The PDK used here is ASAP7 with modified .lib files: the timing, capacitance and power values were changed, while the .lef, .gds and wire RC files are unchanged. All results below are for the modified .lib, and differ from what the original PDK gives.

<file path="config.mk">
export PLATFORM = asap7
export DESIGN_NAME = spi_slave_gen_flat
export DESIGN_NICKNAME = d
export VERILOG_FILES = /design/src/rtl/spi_slave_gen_if.sv /design/src/rtl/spi_slave_gen.sv /design/src/flat_wrapper.sv
export SDC_FILE = /design/constraint.sdc
export NUM_CORES = 1
export LEC_CHECK = 0
export BUFFER_PORTS_ARGS = -buffer_cell BUFx3_ASAP7_75t_R
export CAP_MARGIN = 20
export CELL_PAD_IN_SITES_DETAIL_PLACEMENT = 0
export CELL_PAD_IN_SITES_GLOBAL_PLACEMENT = 2
export CORE_MARGIN = 2
export CORE_UTILIZATION = 24
export CORNER = TC
export CTS_CLUSTER_DIAMETER = 20
export DETAILED_ROUTE_END_ITERATION = 8
export GPL_TIMING_DRIVEN = 0
export PLACE_DENSITY_LB_ADDON = 0.08
export SLEW_MARGIN = 15
export SYNTH_ARGS = -nofsm -noshare
export SYNTH_HDL_FRONTEND = slang
export SYNTH_SLANG_ARGS = --single-unit
export TC_NLDM_LIB_FILES = /design/modified/asap7sc7p5t_AO_RVT_TT_nldm_211120.lib /design/modified/asap7sc7p5t_INVBUF_RVT_TT_nldm_220122.lib /design/modified/asap7sc7p5t_OA_RVT_TT_nldm_211120.lib /design/modified/asap7sc7p5t_SIMPLE_RVT_TT_nldm_211120.lib /design/modified/asap7sc7p5t_SEQ_RVT_TT_nldm_220123.lib
</file>
<file path="constraint.sdc">
# times in ps, capacitances in fF
create_clock -name clk -period 295 [get_ports clk]
set_input_delay 29.5 -clock clk [delete_from_list [all_inputs] [get_ports clk]]
set_output_delay 29.5 -clock clk [all_outputs]
set_load 1 [all_outputs]
</file>
<file path="src/rtl/spi_slave_gen_if.sv">
// rtl/spi_slave_gen_if.sv - pin and memory-handshake bundle for spi_slave_gen
interface spi_slave_gen_if #(
    parameter int DATA_W = 8,
    parameter int CMD_W  = 2
);
    localparam int FRAME_W = CMD_W + DATA_W;

    logic               SS_n;
    logic               MOSI;
    logic               MISO;
    logic [FRAME_W-1:0] rx_data;
    logic               rx_valid;
    logic               tx_valid;
    logic [DATA_W-1:0]  tx_data;
    logic               tx_ack;
    logic               frame_err;
    logic               busy;

    modport slave (
        input  SS_n, MOSI, tx_valid, tx_data,
        output MISO, rx_data, rx_valid, tx_ack, frame_err, busy
    );

    modport master (
        output SS_n, MOSI, tx_valid, tx_data,
        input  MISO, rx_data, rx_valid, tx_ack, frame_err, busy
    );
endinterface

</file>
<file path="src/rtl/spi_slave_gen.sv">
// rtl/spi_slave_gen.sv - clk-sampled SPI slave: frame receive, read-data handshake and MISO read-out
module spi_slave_gen #(
    parameter int                DATA_W    = 8,
    parameter int                CMD_W     = 2,
    parameter bit                MSB_FIRST = 1'b1,
    parameter logic [CMD_W-1:0]  READ_CMD  = {CMD_W{1'b1}}
) (
    input  logic            clk,
    input  logic            rst_n,
    spi_slave_gen_if.slave  bus
);
    localparam int FRAME_W = CMD_W + DATA_W;
    localparam int CNT_W   = $clog2(FRAME_W + 1);

    localparam logic [CNT_W-1:0] LAST_IN  = CNT_W'(FRAME_W - 1);
    localparam logic [CNT_W-1:0] LAST_OUT = CNT_W'(DATA_W - 1);

    localparam logic [2:0] S_IDLE      = 3'd0;
    localparam logic [2:0] S_SHIFT_IN  = 3'd1;
    localparam logic [2:0] S_WAIT_TX   = 3'd2;
    localparam logic [2:0] S_SHIFT_OUT = 3'd3;
    localparam logic [2:0] S_DONE      = 3'd4;

    logic [2:0]         r_state;
    logic [CNT_W-1:0]   r_cnt;
    logic [FRAME_W-1:0] r_rx_shift;
    logic [FRAME_W-1:0] r_rx_data;
    logic [DATA_W-1:0]  r_tx_shift;
    logic               r_rx_valid;
    logic               r_tx_ack;
    logic               r_frame_err;
    logic               r_miso;
    logic               r_busy;

    logic [2:0]         w_next;
    logic [CNT_W-1:0]   w_bit_pos;
    logic [FRAME_W-1:0] w_frame;
    logic               w_tx_first;
    logic               w_tx_next;

    // Frame including the bit being sampled this edge, so the last bit can be decoded without a lag cycle
    always_comb begin
        w_bit_pos          = MSB_FIRST ? (LAST_IN - r_cnt) : r_cnt;
        w_frame            = r_rx_shift;
        w_frame[w_bit_pos] = bus.MOSI;
    end

    assign w_tx_first = MSB_FIRST ? bus.tx_data[DATA_W-1] : bus.tx_data[0];
    assign w_tx_next  = MSB_FIRST ? r_tx_shift[DATA_W-1]  : r_tx_shift[0];

    always_comb begin
        w_next = r_state;
        case (r_state)
            S_IDLE:      if (!bus.SS_n) w_next = S_SHIFT_IN;
            S_SHIFT_IN: begin
                if (bus.SS_n)
                    w_next = S_IDLE;
                else if (r_cnt == LAST_IN)
                    w_next = (w_frame[FRAME_W-1:DATA_W] == READ_CMD) ? S_WAIT_TX : S_DONE;
            end
            S_WAIT_TX: begin
                if (bus.SS_n)          w_next = S_IDLE;
                else if (bus.tx_valid) w_next = S_SHIFT_OUT;
            end
            S_SHIFT_OUT: begin
                if (bus.SS_n)                w_next = S_IDLE;
                else if (r_cnt == LAST_OUT)  w_next = S_DONE;
            end
            S_DONE:      if (bus.SS_n) w_next = S_IDLE;
            default:     w_next = S_IDLE;
        endcase
    end

    // Pulses and MISO default low every edge; only the active branch below raises them
    always_ff @(posedge clk or negedge rst_n) begin
        if (!rst_n) begin
            r_state     <= S_IDLE;
            r_cnt       <= '0;
            r_rx_shift  <= '0;
            r_rx_data   <= '0;
            r_tx_shift  <= '0;
            r_rx_valid  <= 1'b0;
            r_tx_ack    <= 1'b0;
            r_frame_err <= 1'b0;
            r_miso      <= 1'b0;
            r_busy      <= 1'b0;
        end else begin
            r_state     <= w_next;
            r_busy      <= (w_next != S_IDLE);
            r_rx_valid  <= 1'b0;
            r_tx_ack    <= 1'b0;
            r_frame_err <= 1'b0;
            r_miso      <= 1'b0;
            case (r_state)
                S_IDLE: begin
                    if (!bus.SS_n) begin
                        r_cnt      <= '0;
                        r_rx_shift <= '0;
                    end
                end
                S_SHIFT_IN: begin
                    if (bus.SS_n) begin
                        r_frame_err <= 1'b1;
                    end else begin
                        r_rx_shift <= w_frame;
                        r_cnt      <= r_cnt + 1'b1;
                        if (r_cnt == LAST_IN) begin
                            r_rx_data  <= w_frame;
                            r_rx_valid <= 1'b1;
                        end
                    end
                end
                S_WAIT_TX: begin
                    if (bus.SS_n) begin
                        r_frame_err <= 1'b1;
                    end else if (bus.tx_valid) begin
                        r_tx_ack   <= 1'b1;
                        r_miso     <= w_tx_first;
                        r_tx_shift <= MSB_FIRST ? (bus.tx_data << 1) : (bus.tx_data >> 1);
                        r_cnt      <= '0;
                    end
                end
                S_SHIFT_OUT: begin
                    if (bus.SS_n) begin
                        r_frame_err <= 1'b1;
                    end else if (r_cnt != LAST_OUT) begin
                        r_miso     <= w_tx_next;
                        r_tx_shift <= MSB_FIRST ? (r_tx_shift << 1) : (r_tx_shift >> 1);
                        r_cnt      <= r_cnt + 1'b1;
                    end
                end
                default: ;
            endcase
        end
    end

    assign bus.MISO      = r_miso;
    assign bus.rx_data   = r_rx_data;
    assign bus.rx_valid  = r_rx_valid;
    assign bus.tx_ack    = r_tx_ack;
    assign bus.frame_err = r_frame_err;
    assign bus.busy      = r_busy;
endmodule

</file>
<file path="src/flat_wrapper.sv">
// flat-port wrapper written by rule: the top's interface ports become plain ports
module spi_slave_gen_flat 
#(
    parameter int                DATA_W    = 8,
    parameter int                CMD_W     = 2,
    parameter bit                MSB_FIRST = 1'b1,
    parameter logic [CMD_W-1:0]  READ_CMD  = {CMD_W{1'b1}}
)
  (clk, rst_n, bus_SS_n, bus_MOSI, bus_tx_valid, bus_tx_data, bus_MISO, bus_rx_data, bus_rx_valid, bus_tx_ack, bus_frame_err, bus_busy);
  spi_slave_gen_if #(.DATA_W(DATA_W), .CMD_W(CMD_W)) bus_i ();
  input  logic clk;
  input  logic rst_n;
  input wire logic [$bits(bus_i.SS_n)-1:0] bus_SS_n;
  input wire logic [$bits(bus_i.MOSI)-1:0] bus_MOSI;
  input wire logic [$bits(bus_i.tx_valid)-1:0] bus_tx_valid;
  input wire logic [$bits(bus_i.tx_data)-1:0] bus_tx_data;
  output wire logic [$bits(bus_i.MISO)-1:0] bus_MISO;
  output wire logic [$bits(bus_i.rx_data)-1:0] bus_rx_data;
  output wire logic [$bits(bus_i.rx_valid)-1:0] bus_rx_valid;
  output wire logic [$bits(bus_i.tx_ack)-1:0] bus_tx_ack;
  output wire logic [$bits(bus_i.frame_err)-1:0] bus_frame_err;
  output wire logic [$bits(bus_i.busy)-1:0] bus_busy;
  assign bus_i.SS_n = bus_SS_n;
  assign bus_i.MOSI = bus_MOSI;
  assign bus_i.tx_valid = bus_tx_valid;
  assign bus_i.tx_data = bus_tx_data;
  assign bus_MISO = bus_i.MISO;
  assign bus_rx_data = bus_i.rx_data;
  assign bus_rx_valid = bus_i.rx_valid;
  assign bus_tx_ack = bus_i.tx_ack;
  assign bus_frame_err = bus_i.frame_err;
  assign bus_busy = bus_i.busy;
  spi_slave_gen #(.DATA_W(DATA_W), .CMD_W(CMD_W), .MSB_FIRST(MSB_FIRST), .READ_CMD(READ_CMD)) u_core (.clk(clk), .rst_n(rst_n), .bus(bus_i));
endmodule
</file>
<file path="asap7_excerpts/config.mk">
# Some lines of asap7/config.mk
# The design's config.mk overrides what is set with ?=.
export DONT_USE_CELLS          = *x1p*_ASAP7* *xp*_ASAP7*
export DONT_USE_CELLS          += SDF* ICG*
export IO_PLACER_H             ?= M4
export IO_PLACER_V             ?= M5
export PLACE_DENSITY ?= 0.60
export MIN_ROUTING_LAYER       ?= M2
export MIN_CLK_ROUTING_LAYER   ?= M4
export MAX_ROUTING_LAYER       ?= M7
</file>
<file path="asap7_excerpts/tech.lef">
# Some lines of asap7/lef/asap7_tech_1x_201209.lef
LAYER M1
  TYPE ROUTING ;
  DIRECTION VERTICAL ;
  PITCH 0.036 ;
  WIDTH 0.018 ;
END M1
LAYER M2
  TYPE ROUTING ;
  DIRECTION HORIZONTAL ;
  WIDTH 0.018 ;
  PITCH 0.045 0.036 ;
END M2
LAYER M3
  TYPE ROUTING ;
  DIRECTION VERTICAL ;
  PITCH 0.036 ;
  WIDTH 0.018 ;
END M3
LAYER M4
  TYPE ROUTING ;
  DIRECTION HORIZONTAL ;
  PITCH 0.048 ;
  WIDTH 0.024 ;
END M4
LAYER M5
  TYPE ROUTING ;
  DIRECTION VERTICAL ;
  PITCH 0.048 ;
  WIDTH 0.024 ;
END M5
LAYER M6
  TYPE ROUTING ;
  DIRECTION HORIZONTAL ;
  PITCH 0.064 ;
  WIDTH 0.032 ;
END M6
LAYER M7
  TYPE ROUTING ;
  DIRECTION VERTICAL ;
  PITCH 0.064 ;
  WIDTH 0.032 ;
  TYPE ROUTING ;
  DIRECTION VERTICAL ;
END M7
# Some lines of asap7/lef/asap7sc7p5t_28_R_1x_220121a.lef
SITE asap7sc7p5t
  CLASS CORE ;
  SIZE 0.054 BY 0.270 ;
END asap7sc7p5t
</file>
<file path="asap7_excerpts/setRC.tcl">
# Some lines of asap7/setRC.tcl
# Resistance in kohm and capacitance in fF, per um of wire. Final timing uses extracted values instead.
set_layer_rc -layer M2 -resistance 4.62311E-02 -capacitance 1.84542E-01
set_layer_rc -layer M3 -resistance 3.63251E-02 -capacitance 1.53955E-01
set_layer_rc -layer M4 -resistance 2.03083E-02 -capacitance 1.89434E-01
set_layer_rc -layer M5 -resistance 1.93005E-02 -capacitance 1.71593E-01
set_layer_rc -layer M6 -resistance 1.18619E-02 -capacitance 1.76146E-01
set_layer_rc -layer M7 -resistance 1.25311E-02 -capacitance 1.47030E-01
set_wire_rc -signal -resistance 3.23151E-02 -capacitance 1.73323E-01
set_wire_rc -clock -resistance 5.13971E-02 -capacitance 1.44549E-01
</file>
<file path="asap7_excerpts/modified/cells.lib">
/* modified .lib (not the original values) */
/* An excerpt, not the whole library; the values are the modified ones that the flow read. It holds,
   for a selection of cell families, the type with the most total area after synthesis of the first
   run. Some cells of the worst setup path after synthesis of the first run are included. Some of
   that path's arcs have their delay table, with only the index points near the path's slews and
   loads. Where several tables fit an arc's edges, the slowest sets its delay; tables that set no
   delay on this path are left out. Further tables are examples, with their first few index points
   only. Units and nominal conditions, the same in each file, are given once. Everything else is
   left out. */
/* /design/modified/asap7sc7p5t_AO_RVT_TT_nldm_211120.lib (modified) */
library (asap7sc7p5t_AO_RVT_TT_nldm_211120) {
  delay_model : table_lookup;
  capacitive_load_unit (1,ff);
  leakage_power_unit : "1pW";
  time_unit : "1ps";
  voltage_unit : "1V";
  nom_voltage : 0.7;
  lu_table_template (delay_template_7x7_x1) {
    variable_1 : input_net_transition;
    variable_2 : total_output_net_capacitance;
  }
  power_lut_template (power_template_7x7_x1) {
    variable_1 : input_transition_time;
    variable_2 : total_output_net_capacitance;
  }
  cell (AOI21x1_ASAP7_75t_R) {
    area : 0.11664;
    leakage_power () {
      value : 102.837;
    }
    pin (Y) {
      direction : output;
      function : "(!A1 * !B) + (!A2 * !B)";
      max_capacitance : 23.04;
      timing () {
        related_pin : "B";
        timing_sense : negative_unate;
        timing_type : combinational;
        when : "(A1 * !A2)";
        cell_rise (delay_template_7x7_x1) {
          index_1 ("10, 20");
          index_2 ("0.36, 0.72");
          values ( \
            "13.19, 15.0452", \
            "16.7387, 19.0472" \
          );
        }
      }
      internal_power () {
        related_pin : "B";
        when : "(!A1 * !A2)";
        rise_power (power_template_7x7_x1) {
          index_1 ("5, 10");
          index_2 ("0.36, 0.72");
          values ( \
            "0.294242, 0.298821", \
            "0.287578, 0.293272" \
          );
        }
      }
    }
    pin (A1) {
      direction : input;
      capacitance : 1.15702;
    }
    pin (A2) {
      direction : input;
      capacitance : 1.00182;
    }
    pin (B) {
      direction : input;
      capacitance : 1.17974;
    }
  }
}
/* /design/modified/asap7sc7p5t_INVBUF_RVT_TT_nldm_220122.lib (modified) */
library (asap7sc7p5t_INVBUF_RVT_TT_nldm_211120) {
  lu_table_template (delay_template_7x7_x1) {
    variable_1 : input_net_transition;
    variable_2 : total_output_net_capacitance;
  }
  cell (BUFx3_ASAP7_75t_R) {
    area : 0.08748;
    leakage_power () {
      value : 216.914;
    }
    pin (Y) {
      direction : output;
      function : "A";
      max_capacitance : 92.16;
      timing () {
        related_pin : "A";
        timing_sense : positive_unate;
        timing_type : combinational;
        cell_fall (delay_template_7x7_x1) {
          index_1 ("10, 20, 40");
          index_2 ("2.88, 5.76, 11.52, 23.04");
          values ( \
            "29.2043, 34.5395, 44.0146, 62.0449", \
            "34.4157, 39.7214, 48.9561, 66.9698", \
            "43.3918, 48.8734, 58.3837, 76.2276" \
          );
        }
      }
    }
    pin (A) {
      direction : input;
      capacitance : 0.585519;
    }
  }
  cell (INVx1_ASAP7_75t_R) {
    area : 0.04374;
    leakage_power () {
      value : 39.9039;
    }
    pin (Y) {
      direction : output;
      function : "!A";
      max_capacitance : 46.08;
      timing () {
        related_pin : "A";
        timing_sense : negative_unate;
        timing_type : combinational;
        cell_rise (delay_template_7x7_x1) {
          index_1 ("20, 40");
          index_2 ("1.44, 2.88, 5.76");
          values ( \
            "17.5589, 24.3393, 37.3261", \
            "23.8034, 32.4715, 45.9562" \
          );
        }
      }
    }
    pin (A) {
      direction : input;
      capacitance : 0.712917;
    }
  }
}
/* /design/modified/asap7sc7p5t_OA_RVT_TT_nldm_211120.lib (modified) */
library (asap7sc7p5t_OA_RVT_TT_nldm_211120) {
  lu_table_template (delay_template_7x7_x1) {
    variable_1 : input_net_transition;
    variable_2 : total_output_net_capacitance;
  }
  cell (OA211x2_ASAP7_75t_R) {
    area : 0.11664;
    pin (Y) {
      direction : output;
      function : "(A1 * B * C) + (A2 * B * C)";
      max_capacitance : 92.16;
      timing () {
        related_pin : "C";
        timing_sense : positive_unate;
        timing_type : combinational;
        when : "(A1 * A2 * B)";
        cell_fall (delay_template_7x7_x1) {
          index_1 ("10, 20");
          index_2 ("1.44, 2.88");
          values ( \
            "44.0586, 48.7081", \
            "47.9986, 52.643" \
          );
        }
      }
    }
    pin (A1) {
      direction : input;
      capacitance : 0.488092;
    }
    pin (A2) {
      direction : input;
      capacitance : 0.516908;
    }
    pin (B) {
      direction : input;
      capacitance : 0.393812;
    }
    pin (C) {
      direction : input;
      capacitance : 0.404454;
    }
  }
  cell (OAI22x1_ASAP7_75t_R) {
    area : 0.1458;
    leakage_power () {
      value : 226.968;
    }
    pin (Y) {
      direction : output;
      function : "(!A1 * !A2) + (!B1 * !B2)";
      max_capacitance : 46.08;
    }
    pin (A1) {
      direction : input;
      capacitance : 1.07027;
    }
    pin (A2) {
      direction : input;
      capacitance : 1.2082;
    }
    pin (B1) {
      direction : input;
      capacitance : 0.978748;
    }
    pin (B2) {
      direction : input;
      capacitance : 1.12179;
    }
  }
}
/* /design/modified/asap7sc7p5t_SIMPLE_RVT_TT_nldm_211120.lib (modified) */
library (asap7sc7p5t_SIMPLE_RVT_TT_nldm_211120) {
  lu_table_template (delay_template_7x7_x1) {
    variable_1 : input_net_transition;
    variable_2 : total_output_net_capacitance;
  }
  power_lut_template (power_template_7x7_x1) {
    variable_1 : input_transition_time;
    variable_2 : total_output_net_capacitance;
  }
  cell (AND4x1_ASAP7_75t_R) {
    area : 0.10206;
    leakage_power () {
      value : 132.664;
    }
    pin (Y) {
      direction : output;
      function : "(A * B * C * D)";
      max_capacitance : 46.08;
      timing () {
        related_pin : "A";
        timing_sense : positive_unate;
        timing_type : combinational;
        cell_rise (delay_template_7x7_x1) {
          index_1 ("5, 10, 20");
          index_2 ("0.72, 1.44");
          values ( \
            "38.8318, 44.9141", \
            "40.4961, 46.6305", \
            "44.3492, 50.425" \
          );
        }
      }
    }
    pin (A) {
      direction : input;
      capacitance : 0.612459;
    }
    pin (B) {
      direction : input;
      capacitance : 0.569097;
    }
    pin (C) {
      direction : input;
      capacitance : 0.565783;
    }
    pin (D) {
      direction : input;
      capacitance : 0.584812;
    }
  }
  cell (NAND2x1_ASAP7_75t_R) {
    area : 0.08748;
    leakage_power () {
      value : 142.327;
    }
    pin (Y) {
      direction : output;
      function : "(!A) + (!B)";
      max_capacitance : 46.08;
      timing () {
        related_pin : "B";
        timing_sense : negative_unate;
        timing_type : combinational;
        cell_fall (delay_template_7x7_x1) {
          index_1 ("10, 20, 40");
          index_2 ("0.72, 1.44, 2.88");
          values ( \
            "8.06229, 10.1718, 14.2704", \
            "10.1136, 12.9777, 17.5682", \
            "12.7747, 16.7302, 22.9354" \
          );
        }
      }
      internal_power () {
        related_pin : "B";
        rise_power (power_template_7x7_x1) {
          index_1 ("5, 10");
          index_2 ("0.72, 1.44");
          values ( \
            "0.20359, 0.211688", \
            "0.19558, 0.201926" \
          );
        }
      }
    }
    pin (A) {
      direction : input;
      capacitance : 1.00008;
    }
    pin (B) {
      direction : input;
      capacitance : 1.00023;
    }
  }
  cell (NOR2x1_ASAP7_75t_R) {
    area : 0.08748;
    leakage_power () {
      value : 71.3946;
    }
    pin (Y) {
      direction : output;
      function : "(!A * !B)";
      max_capacitance : 46.08;
      timing () {
        related_pin : "A";
        timing_sense : negative_unate;
        timing_type : combinational;
        cell_rise (delay_template_7x7_x1) {
          index_1 ("5, 10, 20");
          index_2 ("0.72, 1.44");
          values ( \
            "11.1104, 14.469", \
            "12.9104, 16.2955", \
            "15.7682, 19.535" \
          );
        }
      }
    }
    pin (A) {
      direction : input;
      capacitance : 1.1015;
    }
    pin (B) {
      direction : input;
      capacitance : 1.1189;
    }
  }
  cell (OR3x1_ASAP7_75t_R) {
    area : 0.08748;
    leakage_power () {
      value : 121.507;
    }
    pin (Y) {
      direction : output;
      function : "(A) + (B) + (C)";
      max_capacitance : 46.08;
      timing () {
        related_pin : "A";
        timing_sense : positive_unate;
        timing_type : combinational;
        cell_rise (delay_template_7x7_x1) {
          index_1 ("10, 20, 40");
          index_2 ("0.72, 1.44, 2.88");
          values ( \
            "16.778, 20.1991, 26.723", \
            "19.998, 23.4274, 29.9584", \
            "24.2325, 27.7467, 34.3038" \
          );
        }
      }
    }
    pin (A) {
      direction : input;
      capacitance : 0.508698;
    }
    pin (B) {
      direction : input;
      capacitance : 0.475633;
    }
    pin (C) {
      direction : input;
      capacitance : 0.475879;
    }
  }
  cell (TIEHIx1_ASAP7_75t_R) {
    area : 0.04374;
    leakage_power () {
      value : 1.03466;
    }
    pin (H) {
      direction : output;
      function : "1";
    }
  }
}
/* /design/modified/asap7sc7p5t_SEQ_RVT_TT_nldm_220123.lib (modified) */
library (asap7sc7p5t_SEQ_RVT_TT_nldm_220123) {
  lu_table_template (delay_template_7x7) {
    variable_1 : input_net_transition;
    variable_2 : total_output_net_capacitance;
  }
  power_lut_template (passive_power_template_7x1) {
    variable_1 : input_transition_time;
  }
  cell (DFFASRHQNx1_ASAP7_75t_R) {
    area : 0.37908;
    leakage_power () {
      value : 242.386;
    }
    pin (QN) {
      direction : output;
      function : "IQN";
      max_capacitance : 46.08;
      timing () {
        related_pin : "CLK";
        timing_sense : non_unate;
        timing_type : rising_edge;
        cell_fall (delay_template_7x7) {
          index_1 ("5, 10");
          index_2 ("0.72, 1.44");
          values ( \
            "66.4417, 73.8289", \
            "68.6153, 76.0195" \
          );
        }
      }
    }
    pin (CLK) {
      direction : input;
      capacitance : 0.444383;
      internal_power () {
        when : "(!D * !RESETN * !SETN * !QN)";
        rise_power (passive_power_template_7x1) {
          index_1 ("5, 10, 20");
          values ( \
            "0.461934, 0.456907, 0.448464" \
          );
        }
      }
    }
    pin (D) {
      direction : input;
      capacitance : 0.539212;
    }
    pin (RESETN) {
      direction : input;
      capacitance : 0.710198;
    }
    pin (SETN) {
      direction : input;
      capacitance : 1.03627;
    }
    ff (IQN,IQNN) {
      clear : "!SETN";
      clocked_on : "CLK";
      next_state : "!D";
      preset : "!RESETN";
    }
  }
}
</file>
(results with the modified .lib)
Cells and area after synthesis of the first run, for the excerpt's cell types
Instances and area
  DFFASRHQNx1: count 38, total area 14.405 µm²
  AOI21x1: count 14, total area 1.633 µm²
  NAND2x1: count 18, total area 1.575 µm²
  OAI22x1: count 9, total area 1.312 µm²
  OA211x2: count 10, total area 1.166 µm²
  INVx1: count 25, total area 1.094 µm²
  NOR2x1: count 8, total area 0.700 µm²
  AND4x1: count 6, total area 0.612 µm²
  OR3x1: count 7, total area 0.612 µm²
  BUFx3: count 5, total area 0.437 µm²
  TIEHIx1: count 1, total area 0.044 µm²
  types not in the excerpt (18): count 63, total area 6.430 µm²
  total: count 204, total area 30.020 µm²

Slew, load and delay along the worst setup path after synthesis of the first run
No wires, ideal clock.
Start of the path
  path kind: register to register
  clock arrival at the launching flip-flop: 0.0 ps
Arcs
  DFFASRHQNx1: pins CLK -> QN, edges rise -> fall, slew at the input 0.0 ps, fanout 1, output load 0.59 fF, arc delay 62.9 ps
  BUFx3: pins A -> Y, edges fall -> fall, slew at the input 25.4 ps, fanout 9, output load 6.15 fF, arc delay 42.8 ps
  INVx1: pins A -> Y, edges fall -> rise, slew at the input 26.4 ps, fanout 2, output load 1.65 fF, arc delay 20.6 ps
  OR3x1: pins A -> Y, edges rise -> rise, slew at the input 24.4 ps, fanout 1, output load 0.59 fF, arc delay 20.3 ps
  BUFx3: pins A -> Y, edges rise -> rise, slew at the input 10.6 ps, fanout 6, output load 5.06 fF, arc delay 32.5 ps
  BUFx3: pins A -> Y, edges rise -> rise, slew at the input 27.0 ps, fanout 10, output load 6.79 fF, arc delay 42.9 ps
  NAND2x1: pins B -> Y, edges rise -> fall, slew at the input 34.4 ps, fanout 1, output load 0.40 fF, arc delay 10.4 ps
  OA211x2: pins C -> Y, edges fall -> fall, slew at the input 11.8 ps, fanout 1, output load 1.18 fF, arc delay 43.9 ps
  AOI21x1: pins B -> Y, edges fall -> rise, slew at the input 16.7 ps, fanout 1, output load 0.54 fF, arc delay 16.7 ps
At the end point
  arrival: 293.0 ps
  data required time: 260.0 ps
  setup slack: -33.0 ps

(results with the modified .lib)
==> results of run 1 <==
[area by class of cell]
class                           instances  area (um^2)
Fill cell                             627         77.4
Sequential cell                        38         14.4
Multi-Input combinational cell        124         13.6
Timing Repair Buffer                   67         6.59
Tap cell                               80         2.33
Buffer                                 12         1.88
Tie cell                               38         1.66
Inverter                               28         1.47
Clock buffer                            7        0.700
Clock inverter                          1       0.0583
[worst reg2reg max path, stage delays in order, from the launching register on]
cell and delay (ps):
DFFASRHQNx1 82, BUFx6f 39, INVx5 11, AND4x2 63, NAND2x2 26, INVx4 27
BUFx12f 32, OA21x2 24
[logic make-up after synthesis]
group	Yosys count
AOI/OAI and AO/OA	61
buffers and inverters	41
DFF	38
and+or+nand+nor	63
other	1
[metrics by stage]
stage	instance area [um^2]	hold WS, ps
6_report	42.7	5.08
5_1_grt	42.7	2.33
4_1_cts	41.9	1.77
3_5_place_dp	36.9	56.7
3_3_place_gp	36.9	56.5
2_1_floorplan	32.3	2.62
[report_power, final]
group / switching, mW / internal, mW
sequential: 0.0244 / 0.307
clock: 0.0502 / 0.0793
combinational: 0.150 / 0.266
total: 0.225 / 0.652
[registers in the layout (all words and copies together), names as in the netlist]
name / flops
u_core.r_state: 3
u_core.bus.MISO: 1
u_core.r_rx_shift: 9
u_core.bus.rx_valid: 1
u_core.r_cnt: 4
u_core.r_tx_shift: 7
u_core.bus.rx_data: 10
u_core.bus.tx_ack: 1
u_core.bus.frame_err: 1
u_core.bus.busy: 1
[placed cells by master, fill, tap and decap left out, drive strengths merged]
master,count
BUF,86
DFFASRHQN,38
TIEHI,38
INV,29
NAND2,19
AOI21,14
AO21,13
OA211,10
OA21,9
OAI22,9
NOR2,8
OR3,7
AND4,7
AND2,6
OR4,5
AND3,5
OAI21,3
AND5,3
OR2,3
AOI211,2
AO32,1
[worst min path at each step]
stage	slack (ps)	endpoint	from	cells past startpoint
global route	2	u_core.bus.tx_ack	bus_tx_valid	3
detailed placement	57	u_core.bus.busy	bus_SS_n	2
floorplan	3	u_core.bus.MISO	rst_n	0
finish	5	u_core.bus.tx_ack	bus_tx_valid	3
CTS	2	u_core.bus.tx_ack	bus_tx_valid	3
global placement	57	u_core.bus.busy	bus_SS_n	2
[per-layer routing]
metal	track usage	up-vias	wire (um)
M5	0.0113	0	20
M7	0	-	0
M1	-	880	-
M4	0.0120	20	36
M6	0	0	0
M3	0.0806	77	349
M2	0.0875	1293	315
[repair_timing]
item	CTS	global route
pin swaps	12	15
endpoints found under the hold margin	51	5
cloned	2	0
hold buffers	15	1
resized for setup	30	7
setup endpoints to repair	27	33
setup buffers	20	2
==> results.cfg, run 1 <==
[worst_setup_path]
rrSetupSlack_ps = -26
cp-start-kind = register
rr_worst_depth = 7
path_buf_inv = 4
cp_top_family = buffers and inverters
crit_chain = BUFx6f > INVx5 > AND4x2 > NAND2x2 > INVx4 > BUFx12f > OA21x2
r2r_start = u_core.r_cnt[0]
startpoint = u_core.r_cnt[0]
endpoint_kind = register
cp.required_ps = 358
worstSetupPathType = register to register
reg2reg_to = u_core.bus.rx_data[0]
critPathSlowestCell = DFFASRHQNx1
cp.arrival_ps = 384
worstSetupEndpoint = u_core.bus.rx_data[0]
path_depth = 7
cp_max_fo = 7
slowest_delay_ps = 82

[synthesis]
yosysWarnings = 1
synthArstFlopShare = 1.00
synth_top_area_cell = DFFASRHQNx1
synth_compound_area_frac = 0.233
synth_most_common_cell = DFFASRHQNx1
synthCells = 204
synthXorXnorAreaFrac = 0
synth-adder-area-share = 0
synth.ff_latch_count = 38
synthTopCellsByArea = DFFASRHQNx1 48%, AOI21x1 5.4%, NAND2x1 5.2%
yosysTopAreaCellShare = 0.480
yosys-top-cells-count = 38 x DFFASRHQNx1, 25 x INVx1, 18 x NAND2x1
ys_seq_area_frac = 0.480
synth_comb_area_leader = compound AO/OA/AOI/OAI gates
ys.flop_type = DFFASRHQNx1
synthSimpleGateAreaFrac = 0.195
avgSynthCellArea_um2 = 0.147
syn_area_um2 = 30.0
synthDistinctLibCells = 29

[cells_and_area]
fin_cells = 395
drive_gt1_frac = 0.432
fin_nets = 327
n_antenna_cell = 0
area_delta_synth_final_pct = 42.4
fin_util = 0.356

[sta]
finalHoldViolCount = 0
skew_ps = 4.50
fmax_mhz = 3120
setup_ws_ps = -25.9
fin_setup_tns_ps = -426
max_slew.worst_pin.slew_ps = 100
rsz0062_at_grt = true
min_period_ps = 321
setup_viol = 28
slew_headroom = 0.687
drv_slew = 0
final.period_utilization = 1.09

[placed_design]
dp_slack_ps = -47.2
dp.cells = 347
port_buffers = 26
place_congestion = 0.515
hpwl_um = 488

[drt]
drtPass1Iterations = 3
drt-wirelength-per-cell_um = 1.83
viasPerCell = 5.75
via_count = 2270
wl_um = 722
drtAntennaViolNets = 0
drtIter0Drc = 43
drc = 0

[outcome]
violations = negative setup slack
status = finished with violations

[floorplan]
start_util = 0.250
rows = 40
die-area_um2 = 231
die_x_um = 15.2
die_h_um = 15.2
core_um2 = 120
io_pins = 28

[clock_network]
cts_buffers = 5
clkSinkCount = 38
cts_max_path_buffers = 2
clkTransAtPathRegs_ps = 32
cts_tree = done
htreeDepth = 2
root_buffer = BUFx4
clk_latency_ps = 82

[grt]
overflow = 0
grt_pass1_wl_mm = 1.15
first_global_vias = 2105
grt_usage = 0.0395
grt_max_degree = 39

[power]
ir_drop_uv = 8670
cellPowerDensity_nw_per_um2 = 20500
p_leak_nw = 39.3
p_total_mw = 0.877

[run]
maxCapViolCount = 0

[hold_path]
min_path_type = input pin to register
Power figures use the tool's default switching activity.
==> inputs of run 2 (changes only) <==
--- a/config.mk
+++ b/config.mk
@@ -15,7 +15,7 @@
 export CTS_CLUSTER_DIAMETER = 20
 export DETAILED_ROUTE_END_ITERATION = 8
 export GPL_TIMING_DRIVEN = 0
-export PLACE_DENSITY_LB_ADDON = 0.08
+export PLACE_DENSITY = 0.63
 export SLEW_MARGIN = 15
 export SYNTH_ARGS = -nofsm -noshare
 export SYNTH_HDL_FRONTEND = slang
(results with the modified .lib)
==> run 2 against run 1 <==
Compared with the run above:
- the run still ends with negative setup slack unresolved
- routed wire length fell by 8.6%
- clock skew is 0.95 ps higher
- worst setup slack better by 1.8 ps
- first-iteration DRC count up 33%
- die area is the same
- largest cell class unchanged
- register-to-register slack gained 2 ps
- fmax is 0.57% higher
- non-clock buffer count rose by 6
- via count decreased by 0.26%
- hold slack better by 7.3 ps
==> results.cfg, run 2 (same netlist as run 1, synthesis figures left out) <==
[power]
p_seq_frac = 0.380
comb_power_share = 0.472
ir_drop_uv = 8140
sw_frac_of_total = 0.251
cellPowerDensity_nw_per_um2 = 20200
p_leak_nw = 40.2
clkPwrFrac = 0.148
switchingPower_mw = 0.219
p_int_mw = 0.652

[worst_setup_path]
worstSetupPathType = register to register
cp.arrival_ps = 376
cp_max_fo = 6
endpoint_kind = register
cp-start-kind = register
cp.required_ps = 352

[floorplan]
die-area_um2 = 231
die_x_um = 15.2
core_um2 = 120
rows = 40
die_h_um = 15.2
start_util = 0.250
io_pins = 28

[drt]
drt-wirelength-per-cell_um = 1.65
wl_um = 660
wl_m4_um = 29
viasPerCell = 5.65
route.m3.wl_um = 316
drc = 0
via_count = 2264
drtPass1Iterations = 2
top_layer = M5
wl_m2_um = 292
drtIter0Drc = 57
drtAntennaViolNets = 0

[grt]
grt_max_degree = 39
first_global_vias = 2038
overflow = 0
grt_pass1_wl_mm = 1.05
grt_usage = 0.0357

[clock_network]
cts_buffers = 5
htreeDepth = 2
clkSinkCount = 38
clk_latency_ps = 81
cts_tree = done
root_buffer = BUFx4
clkTransAtPathRegs_ps = 32
cts_max_path_buffers = 2

[cells_and_area]
seq_area_um2 = 14.4
area_delta_synth_final_pct = 43.8
drive_gt1_frac = 0.436
nFillCells = 595
fin_nets = 333
largest_reg_flops = 10
most-common-layout-cells = 46 x BUFx3, 38 x DFFASRHQNx1, 38 x TIEHIx1, 20 x INVx1, 20 x BUFx2
multiInputGateArea_um2 = 13.6
final_common_cell = BUFx3
n_antenna_cell = 0
fin_cells = 401

[sta]
skew_ps = 5.45
rsz0062_at_grt = true
fin_setup_tns_ps = -381
setup_viol = 29
slew_headroom = 0.703
hold-worst-slack_ps = 12.4
final.period_utilization = 1.08
drv_slew = 0
min_period_ps = 319
finalHoldViolCount = 0
fmax_mhz = 3130
setup_ws_ps = -24.1
max_slew.worst_pin.slew_ps = 95.0

[placed_design]
place_congestion = 0.542
port_buffers = 26
dp_slack_ps = -41.2
dp.cells = 347
hpwl_um = 461

[hold_path]
min_path_type = input pin to async pin

[outcome]
violations = negative setup slack
status = finished with violations

[run]
maxCapViolCount = 0
[run 2: cell count changes in the layout (fill, tap and decap cells not counted)]
cell     before  now
AO21x1       10   11
AO21x2        3    2
BUFx10        0    1
BUFx12        0    1
BUFx12f       6    4
BUFx2        18   20
BUFx3        42   46
BUFx4f        3    1
BUFx6f       12   14
INVx2         5    4
INVx3         1    2
NAND2x1      14   15
NAND2x2       5    4
[run 2: timing repair]
| item | CTS | global route |
|---|---|---|
| pin swaps | 14 | 13 |
| hold buffers | 16 | 2 |
| cloned | 1 | 0 |
| setup buffers | 17 | 9 |
| hold endpoints to repair | 51 | 9 |
| endpoints found under the setup margin | 26 | 32 |
| gates resized for setup | 27 | 8 |
[run 2: layout make-up]
cell class	count	share of cell area
flip-flops and latches	38	0.334
repair buffers	73	0.164
clock inverters	1	0.00135
tie cells	38	0.0385
clock buffers	7	0.0162
inverters	28	0.0345
plain buffers	12	0.0429
well taps	80	0.0541
multi-input cells	124	0.315
[run 2: per-stage QoR]
step                      power [mW]   util  cell area (um^2)
final                          0.872  0.359              43.2
after global routing           0.898  0.359              43.2
after CTS                      0.855  0.345              41.5
after detailed placement       0.642  0.308              36.9
after global placement         0.642  0.308              36.9
after floorplan                0.556      -              32.3
[run 2: worst paths after layout]
check / start / to / slack (ps) / cells after the start
max in group asynchronous: rst_n / u_core.r_state[2] / 189 / 5
worst min register to register: u_core.r_rx_shift[4] / u_core.r_rx_shift[4] / 72 / 1
worst max-delay path: u_core.r_cnt[0] / u_core.bus.rx_data[2] / -24 / 7
worst max register to register: u_core.r_cnt[0] / u_core.bus.rx_data[2] / -24 / 7
worst min-delay path: rst_n / u_core.bus.rx_data[6] / 12 / 4
min in group clk: bus_tx_data[0] / u_core.r_tx_shift[1] / 14 / 4
[run 2: metal layers]
metal,vias up,track usage
M1,892,-
M4,22,0.0129
M5,0,0.0122
M6,0,0
M2,1275,0.0822
M7,-,0
M3,75,0.0673
[run 2: power groups by stage]
stage / logic, mW / clock network (mW) / registers [mW]
finish: 0.411 / 0.129 / 0.332
global route: 0.428 / 0.136 / 0.334
CTS: 0.390 / 0.132 / 0.332
detailed placement: 0.304 / 0 / 0.338
global placement: 0.304 / 0 / 0.337
floorplan: 0.221 / 0 / 0.335
[run 2: worst max-delay path, cell delays in order, from the launching register on]
cell and delay, ps:
DFFASRHQNx1 81, BUFx6f 40, BUFx6f 30, NOR2x2 14
AND3x4 49, NAND2x1 15, OA211x2 47, AOI21x1 17
==> inputs of run 3 (changes only) <==
--- a/config.mk
+++ b/config.mk
@@ -21,3 +21,4 @@
 export SYNTH_HDL_FRONTEND = slang
 export SYNTH_SLANG_ARGS = --single-unit
 export TC_NLDM_LIB_FILES = /design/modified/asap7sc7p5t_AO_RVT_TT_nldm_211120.lib /design/modified/asap7sc7p5t_INVBUF_RVT_TT_nldm_220122.lib /design/modified/asap7sc7p5t_OA_RVT_TT_nldm_211120.lib /design/modified/asap7sc7p5t_SIMPLE_RVT_TT_nldm_211120.lib /design/modified/asap7sc7p5t_SEQ_RVT_TT_nldm_220123.lib
+export TNS_END_PERCENT = 1
(results with the modified .lib)
==> run 3 against run 2 <==
Compared with the run above:
- non-clock buffer count down 21
- the flow still finishes with violations (negative setup slack)
- largest cell class unchanged
- fmax down 3.7%
- critical path depth down 2
- worst setup slack worse by 12 ps
- clock power down 10%
- utilization down 3.0 points
- clock skew down 0.53 ps
- final cell count down 5.2%
- combinational power down 21%
- routed wire length down 2.3%
- critical endpoint is now u_core.r_tx_shift[5]
- sequential cell count unchanged
==> results.cfg, run 3 (same netlist as run 1, synthesis figures left out) <==
[outcome]
status = finished with violations
violations = negative setup slack

[floorplan]
die-area_um2 = 231
io_pins = 28
rows = 40
start_util = 0.250
die_h_um = 15.2
die_x_um = 15.2
core_um2 = 120

[grt]
first_global_vias = 2088
overflow = 0
grt_usage = 0.0357
grt_max_degree = 39
grt_pass1_wl_mm = 1.06

[placed_design]
port_buffers = 26
place_congestion = 0.527
dp.cells = 347
hpwl_um = 457

[sta]
final.period_utilization = 1.12
fmax_mhz = 3020
min_period_ps = 331
setup_viol = 29
skew_ps = 4.92
drv_slew = 0
finalHoldViolCount = 0
rsz0062_at_grt = true
fin_setup_tns_ps = -698
max_slew.worst_pin.slew_ps = 235
slew_headroom = 0.265
setup_ws_ps = -36.4

[clock_network]
cts_buffers = 5
htreeDepth = 2
clk_latency_ps = 82
clkSinkCount = 38
cts_tree = done
cts_max_path_buffers = 2
root_buffer = BUFx4
clkTransAtPathRegs_ps = 33

[drt]
wl_m4_um = 25
wl_um = 645
viasPerCell = 5.64
drt-wirelength-per-cell_um = 1.70
via_count = 2145
drtIter0Drc = 57
route.m3.wl_um = 294
drc = 0
drtPass1Iterations = 2
wl_m2_um = 296
drtAntennaViolNets = 0
top_layer = M5

[power]
p_total_mw = 0.769
ir_drop_uv = 8970
p_int_mw = 0.562
p_leak_nw = 32.5
cellPowerDensity_nw_per_um2 = 19500
clkPwrFrac = 0.151
p_seq_frac = 0.428
switchingPower_mw = 0.208
sw_frac_of_total = 0.270
comb_power_share = 0.422

[cells_and_area]
most-common-layout-cells = 38 x DFFASRHQNx1, 38 x TIEHIx1, 37 x BUFx3, 23 x INVx1, 18 x NAND2x1
multiInputGateArea_um2 = 13.0
n_antenna_cell = 0
nFillCells = 622
largest_reg_flops = 10
fin_nets = 312
seq_area_um2 = 14.4
fin_cells = 380
drive_gt1_frac = 0.367
area_delta_synth_final_pct = 31.8

[worst_setup_path]
endpoint_kind = register
cp_max_fo = 7
worstSetupPathType = register to register
cp.required_ps = 353
cp-start-kind = register
cp.arrival_ps = 389

[hold_path]
min_path_type = input pin to register

[run]
maxCapViolCount = 0
## run 3: path summary, 6_finish.rpt
check	startpoint	to	slack [ps]	cells past startpoint
max in group asynchronous	rst_n	u_core.r_state[0]	217	3
worst max-delay path	u_core.r_cnt[0]	u_core.r_tx_shift[5]	-36	5
worst min-delay path	bus_tx_valid	u_core.bus.tx_ack	1	3
min in group asynchronous	rst_n	u_core.bus.rx_data[4]	31	3
worst min register to register	u_core.r_rx_shift[2]	u_core.r_rx_shift[2]	69	1
worst max register to register	u_core.r_cnt[0]	u_core.r_tx_shift[5]	-36	5
## run 3: power groups by stage
stage               registers (mW)  clock network, mW  logic (mW)
finish                       0.329              0.116       0.325
global route                 0.332              0.125       0.342
CTS                          0.329              0.120       0.321
detailed placement           0.337                  0       0.299
global placement             0.337                  0       0.298
floorplan                    0.335                  0       0.215
## run 3: what timing repair did
item                                    in CTS  in global routing
pin swaps                                    9                  4
endpoints found under the setup margin      31                 32
hold endpoints to repair                    51                  0
setup buffers                                8                  1
gates resized for setup                     12                  5
hold buffers                                15                  0
gates cloned                                 2                  0
## run 3: cell type report
cell class	count	share of cell area
Buffer	12	0.0409
Clock buffer	5	0.0129
Clock inverter	3	0.00479
Inverter	28	0.0350
Multi-Input combinational cell	124	0.328
Sequential cell	38	0.364
Tap cell	80	0.0590
Tie cell	38	0.0420
Timing Repair Buffer	52	0.113
## run 3: layer usage
metal / vias to the layer above / track usage
M7: - / 0
M1: 850 / -
M5: 0 / 0.0158
M6: 0 / 0
M2: 1208 / 0.0827
M4: 26 / 0.00943
M3: 61 / 0.0667
## run 3: critical path, cell delays in order, from the launching register on
cell and delay [ps]:
DFFASRHQNx1 83, BUFx6f 40, OR4x1 60, OA211x2 55, OA211x2 50, AOI21x1 17
## run 3: through the flow
step                      instance area, um^2  setup WS, ps   util  hold WS, ps
after floorplan                          31.9         -24.7      -         2.62
after global placement                   36.6         -49.4  0.304         57.2
after detailed placement                 36.6         -51.9  0.304         57.4
after CTS                                39.4         -36.5  0.328        0.712
after global routing                     39.6         -43.4  0.329      0.00162
final                                    39.6         -36.4  0.329         1.42
